$ cat src/rtl/booth_mul_seq.sv
// Sequential radix-4 Booth multiplier for the MULT/MULTU path.
// One WIDTH x WIDTH operation (signed or unsigned) is accepted through a
// valid/ready handshake. Two multiplier bits are retired per CALC cycle, and
// the exact 2*WIDTH product is returned through a second valid/ready
// handshake. A cancel input flushes any operation in flight.
//
// Optional feature: define MUL_EARLY_TERM_EN to leave CALC as soon as every
// remaining Booth digit is zero. The result is identical either way.
//
// state  | meaning
// -------+---------------------------------------------------------------
// S_IDLE | waiting for operands
// S_CALC | one Booth digit per cycle is added into the accumulator
// S_DONE | mul_res holds the product until the consumer takes it

module booth_mul_seq #(
  parameter int WIDTH = 32
) (
  input  logic                 clk,
  input  logic                 resetn,
  input  logic                 in_valid,
  output logic                 in_ready,
  input  logic [WIDTH-1:0]     mul_a,
  input  logic [WIDTH-1:0]     mul_b,
  input  logic                 mul_signed,
  input  logic                 cancel,
  output logic                 out_valid,
  input  logic                 out_ready,
  output logic [2*WIDTH-1:0]   mul_res
);

  // Two guard bits let the unsigned case use the same signed Booth recoding.
  localparam int EXT_W  = WIDTH + 2;
  localparam int ACC_W  = 2 * WIDTH + 2;
  localparam int N_ITER = WIDTH / 2 + 1;
  localparam int CNT_W  = $clog2(N_ITER + 1);

  typedef enum logic [1:0] {
    S_IDLE = 2'd0,
    S_CALC = 2'd1,
    S_DONE = 2'd2
  } state_t;

  state_t state, state_nxt;

  logic [EXT_W-1:0] a_ext;
  logic [EXT_W-1:0] b_ext;
  // The multiplicand is kept pre-shifted by i, so each digit adds in place.
  logic [ACC_W-1:0] a_sh;
  logic [ACC_W-1:0] acc;
  logic [ACC_W-1:0] digit;
  logic [ACC_W-1:0] acc_sum;
  // Bit 0 is b[i-1]; bits [2:0] form the current Booth triple.
  logic [EXT_W:0]   b_sh;
  logic [EXT_W:0]   b_shr;
  logic [CNT_W-1:0] cnt;
  logic             accept;
  logic             last_iter;

  // Handshake signals. in_ready sees only cancel, out_ready and registered state.
  assign in_ready  = !cancel && resetn &&
                     ((state == S_IDLE) || ((state == S_DONE) && out_ready));
  assign accept    = in_valid && in_ready;
  assign out_valid = (state == S_DONE);

  // Extend the operands by two bits, with sign or zero fill.
  assign a_ext = mul_signed ? {{2{mul_a[WIDTH-1]}}, mul_a} : {2'b00, mul_a};
  assign b_ext = mul_signed ? {{2{mul_b[WIDTH-1]}}, mul_b} : {2'b00, mul_b};

  // Multiplier window for the next iteration. The shift fills with the top
  // bit, which is already the extended sign (or zero).
  assign b_shr = {{2{b_sh[EXT_W]}}, b_sh[EXT_W:2]};

  // Recode {b[i+1], b[i], b[i-1]} into a digit in {0, +-A, +-2A}.
  always_comb begin
    digit = '0;
    case (b_sh[2:0])
      3'b001, 3'b010: digit = a_sh;
      3'b011:         digit = a_sh << 1;
      3'b100:         digit = -(a_sh << 1);
      3'b101, 3'b110: digit = -a_sh;
      default:        digit = '0;
    endcase
  end

  assign acc_sum = acc + digit;

`ifdef MUL_EARLY_TERM_EN
  logic rest_uniform;
  // If the remaining bits and the next b[i-1] are all equal, every remaining
  // digit is zero and acc_sum is already the final product.
  assign rest_uniform = (&b_shr) || !(|b_shr);
  assign last_iter    = (cnt == CNT_W'(N_ITER - 1)) || rest_uniform;
`else
  assign last_iter    = (cnt == CNT_W'(N_ITER - 1));
`endif

  // State register.
  always_ff @(posedge clk or negedge resetn) begin
    if (!resetn) begin
      state <= S_IDLE;
    end else begin
      state <= state_nxt;
    end
  end

  // Next-state logic. cancel overrides every handshake.
  always_comb begin
    state_nxt = state;
    if (cancel) begin
      state_nxt = S_IDLE;
    end else begin
      case (state)
        S_IDLE: begin
          if (accept) state_nxt = S_CALC;
        end
        S_CALC: begin
          if (last_iter) state_nxt = S_DONE;
        end
        S_DONE: begin
          // Taking a new operand here, in the same cycle as the output
          // handshake, gives back-to-back operation with no idle cycle.
          if (out_ready) state_nxt = accept ? S_CALC : S_IDLE;
        end
        default: state_nxt = S_IDLE;
      endcase
    end
  end

  // Datapath: load on accept, then iterate. mul_res is written only on the
  // final iteration, which is the transition into S_DONE.
  always_ff @(posedge clk or negedge resetn) begin
    if (!resetn) begin
      a_sh    <= '0;
      b_sh    <= '0;
      acc     <= '0;
      cnt     <= '0;
      mul_res <= '0;
    end else if (accept) begin
      a_sh <= {{(ACC_W - EXT_W){a_ext[EXT_W-1]}}, a_ext};
      b_sh <= {b_ext, 1'b0};
      acc  <= '0;
      cnt  <= '0;
    end else if ((state == S_CALC) && !cancel) begin
      acc  <= acc_sum;
      a_sh <= a_sh << 2;
      b_sh <= b_shr;
      cnt  <= cnt + 1'b1;
      if (last_iter) begin
        mul_res <= acc_sum[2*WIDTH-1:0];
      end
    end
  end

endmodule

$ cat config.mk
export PLATFORM = ihp-sg13g2
export DESIGN_NAME = booth_mul_seq
export DESIGN_NICKNAME = d
export VERILOG_FILES = /design/src/rtl/booth_mul_seq.sv
export SDC_FILE = /design/constraint.sdc
export NUM_CORES = 1
export LEC_CHECK = 0
export BUFFER_PORTS_ARGS = -buffer_cell sg13g2_buf_2
export CORE_MARGIN = 17
export CORE_UTILIZATION = 31
export CTS_BUF_LIST = sg13g2_buf_2
export DETAILED_ROUTE_END_ITERATION = 7
export GPL_TIMING_DRIVEN = 0
export PLACE_DENSITY = 0.57
export SLEW_MARGIN = 20
export SYNTH_ARGS = -nofsm -noshare
export SYNTH_HDL_FRONTEND = slang
export SYNTH_SLANG_ARGS = --single-unit
$ cat constraint.sdc
create_clock -name clk -period 5.6 [get_ports clk]
set_input_delay 1.12 -clock clk [delete_from_list [all_inputs] [get_ports clk]]
set_output_delay 1.12 -clock clk [all_outputs]
set_load 0.005 [all_outputs]
==> summary.txt, run 1 <==
Die W: 378 µm
starting density of the core: 0.314
clk slew on worst S/H paths: 50 ps
pre-CTS setup slack: -790 ps
H-tree levels: 4
most common cell in the netlist: o21ai_1
max incr delay on CP: 350 ps
Inserted Diodes: 0
Metal3 Wirelength: 52,700 µm
core area: 117,000 µm²
crit end category: register
GP Congestion: 0.531
first-pass GRT wire length: 164,000 µm
DR vias: 22.3k
Placed Area: 39,600 µm²
crit share post-route: 0.947
Post-Route WL: 112,000 µm
status: finished, violations left
post-synthesis simple-gate area fraction: 0.283
static leakage: 4870 nW
DR WL/cell: 33.3 µm
Area contributors post-synth: dfrbpq_1 31%, o21ai_1 7.7%, nand2_1 5.8%
clock skew: 69.2 ps
total CTS buffers: 81
design area: 40,700 µm²
Final Net Count: 3,411
combinational family with the most area after synthesis: simple AND/OR/NAND/NOR gates
fraction of layout instances using a drive strength above 1: 0.124
Final setup viols: 0
Max-Slew Margin vs Limit: 0.777
Max Buffers Root-to-Sink: 3
pin count of the biggest net entering global routing: 17
Post-synth top flop: dfrbpq_1
GRT Total Usage: 0.101
worst setup margin: 299 ps
Fin. Hold Viols: 0
Synth area leader: dfrbpq_1
Slew @ Worst Pin: 559 ps
die footprint: 143,000 µm²
Worst Path Max Fanout: 8
hold buffers post-CTS: 0
Final min period: 5300 ps
Peak VDD IR: 4.88 mV
DRT iter0 DRCs: 1,746
Synth-to-Final Area Change: 10.9%
most used cell, CP: buf_2
Slew Limit Fails: 0
synthesized flop and latch total: 234
vias in the first global route: 21.8k
Mapped Area: 36,700 µm²
post-route ant nets: 0
synth warn: 1
DRC viols: 0
Crit path max-delay family: buffers and inverters
Metal4 wire len: 7910 µm
tap cells: 0
Worst Path Class, Setup: register to register
max-fanout violation count: 1
Critical Path Source Type: register
CP bufs+invs: 27
failing checks: max-fanout violations
post-synthesis xor/xnor area fraction: 0.0656
Port Buffers: 135
PD cells: 192 nW/µm²
die height: 378 µm
Critical Path AT: 5770 ps
total gr overflow: 0
final hold slack: 284 ps
iteration count of the initial detailed-routing pass: 5
initial antenna violation count: 0
Mean Syn Cell Area: 12.7 µm²
Distinct cells, synth: 36
top cells by count, synth: 311 x o21ai_1, 292 x nand2_1, 253 x buf_1
wire length on Metal2: 50,800 µm
FMAX: 0.189 GHz
CTS tree: built
multiplexer share of the synthesized area: 0.0138
RSZ-0062 raised after global routing: true
post-synthesis cell count: 2,881
DR vias/cell: 6.61
Std-Cell Rows: 90
max cap viols: 0
Worst-Skew Late Latency: 650 ps
Mapped Nets: 2,951
Compound-Gate Fraction of Synth Area: 0.210
post-synthesis sequential area ratio: 0.312
root buf cell: buf_2
Hold WC Path Type: register to register
Critical Path RT: 6070 ps
Synth top area share: 0.312
Worst path slowest cell: xor2_1
Num Clock Sinks: 234
Ports: 136
DP Wirelength: 90,000 µm
## worst paths after layout
kind	from	endpoint	slack, ps	depth (start not counted)
min in group asynchronous	resetn	mul_res[7]	1260	3
worst max register to register	b_sh[1]	mul_res[63]	300	37
worst min register to register	mul_res[25]	mul_res[25]	280	2
max in group asynchronous	resetn	b_sh[12]	3410	7
worst max-delay path	b_sh[1]	mul_res[63]	300	37
worst min-delay path	mul_res[25]	mul_res[25]	280	2
## kinds of logic after synthesis
logic type             after synthesis
AO/OA/AOI/OAI                      755
XOR/XNOR                           166
buffers and inverters              533
flip-flops                         234
multiplexers                        28
AND/OR/NAND/NOR                   1165
## report_power, final
part | internal, mW | switching [mW]
logic | 1.61 | 2.60
clock network | 0.302 | 0.500
registers | 2.75 | 0.0689
## placed cells by master (no fill, tap or decap), types with 130 or more instances in the layout
cell type    n
o21ai_1    311
dfrbpq_1   234
buf_1      458
nor2_1     216
nand3_1    185
buf_2      327
a21oi_1    177
inv_1      170
nand2_1    292
a22oi_1    130
## flip-flops by register name, summed over array words and instances (netlist names)
register,count
a_sh,64
mul_res,64
acc,64
state,2
cnt,5
b_sh,35
## tightest hold or removal path, delay by kind of cell (launching register included)
family / cells / cell delay (ps)
AO/OA/AOI/OAI: 1 / 40
flip-flops: 1 / 180
AND/OR/NAND/NOR: 1 / 30
## what timing repair did
action,4_1_cts,5_1_grt
pin swaps,8,9
endpoints found under the setup margin,16,9
gates resized for setup,15,24
setup buffers,7,4
## layout make-up
| class | count | area [µm²] |
|---|---|---|
| buffer | 385 | 3430 |
| clock buffer | 81 | 735 |
| clock inverter | 28 | 167 |
| fill | 7993 | 76200 |
| inverter | 148 | 809 |
| multi-input combinational | 2114 | 21000 |
| sequential | 234 | 11500 |
| timing repair buffer | 377 | 3100 |
## layer usage
metal	track usage	up-vias	share of wire
Metal5	0.000523	-	0.0059
Metal4	0.00793	64	0.071
Metal3	0.173	900	0.47
Metal2	0.226	10271	0.45
Metal1	-	11029	-
## through the flow
step | TNS (ps) | cells | power, mW | util
after global routing | -16.8 | 3367 | 8.35 | 0.348
after floorplan | 0 | 2881 | 5.84 | -
after CTS | 0 | 3363 | 7.76 | 0.347
final | 0 | 3367 | 7.83 | 0.348
after global placement | -8660 | 3016 | 6.79 | 0.325
after detailed placement | -5590 | 3247 | 6.95 | 0.339
Power figures use the tool's default switching activity.
==> inputs of run 2 (changes only) <==
--- a/config.mk
+++ b/config.mk
@@ -12,6 +12,7 @@
 export DETAILED_ROUTE_END_ITERATION = 7
 export GPL_TIMING_DRIVEN = 0
 export PLACE_DENSITY = 0.57
+export REMOVE_ABC_BUFFERS = 1
 export SLEW_MARGIN = 20
 export SYNTH_ARGS = -nofsm -noshare
 export SYNTH_HDL_FRONTEND = slang
==> run 2 against run 1 <==
Against the previous run:
- fmax is 0.35% lower
- power is 5.7% lower
- final area is 6.6% lower
- critical path depth is 3 lower
- the run still ends with max-fanout violations unresolved
- die area stayed put
- clock power is 0.7% lower
- non-clock buffer count is 273 lower
- sequential share of layout area is 2.0 points higher
==> summary.txt, run 2 (synthesis results as in run 1) <==
status: finished, violations left
failing checks: max-fanout violations
Metal4 wire len: 4910 µm
Sw Ratio: 0.405
sequential share of power: 0.411
Ports: 136
DR vias/cell: 6.76
crit share post-route: 0.950
Post-Route WL: 99,600 µm
Top Registers: a_sh x64, acc x64, mul_res x64
total CTS buffers: 79
tap cells: 0
Worst-Skew Late Latency: 670 ps
Final Net Count: 3,136
Final min period: 5320 ps
GRT Total Usage: 0.0893
Worst Path Max Fanout: 8
Max Buffers Root-to-Sink: 3
Placed Area: 36,900 µm²
FMAX: 0.188 GHz
Port Buffers: 135
Inserted Diodes: 0
Final setup viols: 0
Max-Slew Margin vs Limit: 0.771
Hold Path Cell Cnt: 2
Std-Cell Rows: 90
post-route ant nets: 0
wire length on Metal2: 47,600 µm
starting density of the core: 0.314
core area: 117,000 µm²
Metal3 Wirelength: 46,800 µm
Slew @ Worst Pin: 574 ps
H-tree levels: 4
total gr overflow: 0
vias in the first global route: 20.6k
iteration count of the initial detailed-routing pass: 5
Util after Layout: 0.326
Worst Path Class, Setup: register to register
root buf cell: buf_2
Num Clock Sinks: 234
DP Wirelength: 77,600 µm
final hold slack: 285 ps
clock skew: 68.3 ps
PD cells: 194 nW/µm²
most frequent cells in the layout: 339 x buf_1, 311 x o21ai_1, 292 x nand2_1, 234 x dfrbpq_1, 225 x buf_2
max incr delay on CP: 330 ps
GP Congestion: 0.485
Critical Path Source Type: register
pin count of the biggest net entering global routing: 17
DR vias: 20.9k
fraction of layout instances using a drive strength above 1: 0.0853
Fin. Hold Viols: 0
Worst path slowest cell: buf_1
DRC viols: 0
Setup TNS: 0 ps
Die W: 378 µm
Slew Limit Fails: 0
P_int: 4.39 mW
die height: 378 µm
die footprint: 143,000 µm²
Logic pwr share: 0.481
initial antenna violation count: 0
max cap viols: 0
CTS tree: built
DR WL/cell: 32.2 µm
design area: 38,100 µm²
crit end category: register
Critical Path RT: 6140 ps
Hold WC Path Type: register to register
switching power: 2.99 mW
Synth-to-Final Area Change: 3.65%
commonest non-fill, non-tap cell in the layout: buf_1
first-pass GRT wire length: 148,000 µm
static leakage: 5030 nW
R2R cell count: 34
Critical Path AT: 5860 ps
DRT iter0 DRCs: 1,360
max-fanout violation count: 1
hold buffers post-CTS: 0
Peak VDD IR: 3.50 mV
clk slew on worst S/H paths: 60 ps
clock share of power: 0.109
[run 2: changes by cell type in the layout (fill, tap and decap cells not counted)]
| cell | change |
|---|---|
| buf_16 | -2 |
| a21oi_2 | -1 |
| nor3_2 | -1 |
| a21oi_1 | +1 |
| nor3_1 | +1 |
| buf_4 | -44 |
| buf_2 | -102 |
| buf_1 | -119 |
| buf_8 | -6 |
| inv_4 | -2 |
| inv_2 | +3 |
[run 2: worst max-delay path: cells and delay by family, from the launching register on]
| family | cells | cell delay (ps) |
|---|---|---|
| buffers and inverters | 12 | 1850 |
| AND/OR/NAND/NOR | 9 | 1540 |
| XOR/XNOR | 1 | 130 |
| AO/OA/AOI/OAI | 12 | 1410 |
| flip-flops | 1 | 280 |
[run 2: path summary, 6_finish.rpt]
kind,start,end,slack (ps)
min,mul_res[41],mul_res[41],280
max in group asynchronous,resetn,b_sh[5],3750
min in group asynchronous,resetn,mul_res[58],1170
max reg2reg,b_sh[1],acc[60],280
min reg2reg,mul_res[41],mul_res[41],280
max,b_sh[1],acc[60],280
[run 2: power groups by stage]
stage          Clock (mW)  Sequential (mW)  Combinational [mW]
2_1_floorplan           0             3.11                2.44
3_3_place_gp            0             3.29                3.17
5_1_grt             0.903             3.07                3.93
3_5_place_dp            0             3.06                3.45
4_1_cts             0.803             3.03                3.48
6_report            0.801             3.03                3.55
[run 2: layer usage]
metal | global-route usage | part of all wire | up-vias
Metal5 | 0.000380 | 0.0028 | -
Metal4 | 0.00255 | 0.049 | 28
Metal3 | 0.154 | 0.47 | 679
Metal2 | 0.205 | 0.48 | 9752
Metal1 | - | - | 10478
[run 2: final cells by class]
cell class	count	area [µm²]
clock inverters	29	167
multi-input cells	2114	21000
flip-flops and latches	234	11500
fillers	7992	78900
repair buffers	489	3860
clock buffers	81	735
inverters	148	809
[run 2: what timing repair did]
item / CTS / global route
endpoints found under the hold margin: 0 / 0
setup buffers: 8 / 12
gates resized for setup: 0 / 4
pin swaps: 4 / 8
setup endpoints to repair: 9 / 11
[run 2: through the flow]
stage          worst slack, ps  power (mW)  std cells
2_1_floorplan             -945        5.55       2496
3_3_place_gp             -6530        6.47       2631
3_5_place_dp              -470        6.51       2965
4_1_cts                    139        7.31       3083
5_1_grt                  -7.78        7.89       3095
6_report                   280        7.38       3095
==> inputs of run 3 (changes only) <==
--- a/config.mk
+++ b/config.mk
@@ -5,11 +5,12 @@
 export SDC_FILE = /design/constraint.sdc
 export NUM_CORES = 1
 export LEC_CHECK = 0
-export BUFFER_PORTS_ARGS = -buffer_cell sg13g2_buf_2
+export BUFFER_PORTS_ARGS = -buffer_cell sg13g2_buf_1
 export CORE_MARGIN = 17
 export CORE_UTILIZATION = 31
 export CTS_BUF_LIST = sg13g2_buf_2
 export DETAILED_ROUTE_END_ITERATION = 7
+export GPL_ROUTABILITY_DRIVEN = 0
 export GPL_TIMING_DRIVEN = 0
 export PLACE_DENSITY = 0.57
 export REMOVE_ABC_BUFFERS = 1
==> run 3 against run 2 <==
Against the previous run:
- setup slack improved by 120 ps
- sequential power about the same
- count of clock-buffer cells in the layout unchanged
- global-route usage decreased by 0.076 points
- clock skew decreased by 0.89 ps
- the flow still finishes with violations (max-fanout violations)
- fmax increased by 2.4%
- non-clock buffer count increased by 6
- final area decreased by 0.48%
- cell count increased by 0.19%
- power increased by 0.36%
- sequential cell count unchanged
- largest cell class unchanged
- hold slack got worse by 0.67 ps
- critical path type unchanged
- critical endpoint is now acc[62]
==> summary.txt, run 3 (synthesis results as in run 1) <==
status: finished, violations left
failing checks: max-fanout violations
tap cells: 0
Worst Path Class, Setup: register to register
placed insts: 2,964
DRT iter0 DRCs: 1,658
Worst-Skew Late Latency: 650 ps
Worst Path Max Fanout: 8
first-pass GRT wire length: 147,000 µm
Max Buffers Root-to-Sink: 3
Reg2Reg Capture Point: acc[62]
clock skew: 67.4 ps
clk slew on worst S/H paths: 50 ps
GRT Total Usage: 0.0885
Inserted Diodes: 0
CTS tree: built
final hold slack: 284 ps
Slew Limit Fails: 0
max-fanout violation count: 1
Port Buffers: 135
sequential share of power: 0.409
switching power: 3.01 mW
H-tree levels: 4
Peak VDD IR: 3.86 mV
worst reg-to-reg setup slack: 400 ps
max cap viols: 0
Die W: 378 µm
static leakage: 5030 nW
wire length on Metal2: 47,600 µm
DRC viols: 0
DR vias/cell: 6.77
Crit path max-delay family: buffers and inverters
Max-Slew Margin vs Limit: 0.776
post-route ant nets: 0
P_int: 4.40 mW
Top Registers: a_sh x64, acc x64, mul_res x64
Final Net Count: 3,142
Final min period: 5200 ps
Critical Path Source Type: register
Post-Route WL: 99,300 µm
DR vias: 21.0k
CP bufs+invs: 14
Worst setup startpoint: b_sh[1]
Synth-to-Final Area Change: 3.15%
Worst path slowest cell: buf_1
Hold Path Sink: mul_res[39]
clock share of power: 0.110
PD cells: 196 nW/µm²
most frequent cells in the layout: 473 x buf_1, 311 x o21ai_1, 292 x nand2_1, 234 x dfrbpq_1, 216 x nor2_1
Critical Path AT: 5710 ps
fraction of layout instances using a drive strength above 1: 0.0451
Crit Reg-Reg Startpoint: b_sh[1]
Sw Ratio: 0.406
Num Clock Sinks: 234
max incr delay on CP: 280 ps
vias in the first global route: 20.5k
Util after Layout: 0.324
DR WL/cell: 32.0 µm
FMAX: 0.192 GHz
commonest non-fill, non-tap cell in the layout: buf_1
iteration count of the initial detailed-routing pass: 5
Metal4 wire len: 4670 µm
Hold Path Cell Cnt: 2
die footprint: 143,000 µm²
Metal3 Wirelength: 46,900 µm
root buf cell: buf_2
starting density of the core: 0.314
total CTS buffers: 79
DP Wirelength: 77,400 µm
R2R cell count: 34
crit end category: register
Std-Cell Rows: 90
hold buffers post-CTS: 0
Post-Layout Cell Count: 3,101
core area: 117,000 µm²
Logic pwr share: 0.481
most used cell, CP: buf_2
total gr overflow: 0
pin count of the biggest net entering global routing: 17
Critical Path RT: 6110 ps
die height: 378 µm
crit share post-route: 0.928
Fin. Hold Viols: 0
Hold WC Path Type: register to register
Ports: 136
Final setup viols: 0
initial antenna violation count: 1
Slew @ Worst Pin: 561 ps
Power Total: 7.41 mW
worst hold start: mul_res[39]
[run 3: cell types whose count changed in the layout (fill, tap and decap cells not counted)]
cell	previous run	this run
buf_1	339	473
buf_2	225	99
buf_4	5	3
inv_1	170	167
inv_2	7	10
nor4_1	41	40
nor4_2	8	9
[run 3: worst max-delay path by stage]
stage                 endpoint  slack (ps)  cells after the start
floorplan           mul_res[0]        -950                      3
global placement      b_sh[33]       -6860                      6
detailed placement     acc[62]        -570                     26
CTS                    acc[62]          60                     29
global route           acc[62]          -7                     35
finish                 acc[62]         400                     34
[run 3: cell type report]
| type | count | area, µm² |
|---|---|---|
| timing repair buffer | 495 | 3660 |
| clock inverter | 29 | 172 |
| multi-input combinational | 2114 | 21000 |
| fill | 8010 | 79000 |
| sequential | 234 | 11500 |
| clock buffer | 81 | 735 |
| inverter | 148 | 809 |
[run 3: power by group through the flow]
stage,Combinational (mW),Clock [mW],Sequential (mW)
floorplan,2.44,0,3.11
global route,3.94,0.909,3.06
detailed placement,3.44,0,3.06
global placement,3.17,0,3.32
CTS,3.47,0.813,3.03
finish,3.57,0.815,3.03
[run 3: worst min-delay path: cells and delay by family, from the launching register on]
kind / cells / cell delay (ps)
AOI/OAI and AO/OA: 1 / 40
DFF: 1 / 180
and+or+nand+nor: 1 / 30
[run 3: repair_timing]
| action | in CTS | in global routing |
|---|---|---|
| endpoints found under the setup margin | 13 | 12 |
| pin swaps | 3 | 13 |
| setup buffers | 6 | 21 |
| resized for setup | 0 | 10 |
[run 3: per-layer routing]
metal	track usage	vias to the layer above	share of wire
Metal5	0	-	0.0017
Metal2	0.206	9817	0.48
Metal3	0.152	693	0.47
Metal4	0.000586	18	0.047
Metal1	-	10473	-
[run 3: per-stage QoR]
step | instance area [µm²] | worst slack [ps] | setup TNS, ps
detailed placement | 36700 | -570 | -2910
CTS | 37700 | 60.4 | 0
finish | 37900 | 404 | 0
global placement | 34300 | -6860 | -1728860
global route | 37900 | -7.38 | -7.38
floorplan | 33300 | -945 | -62220
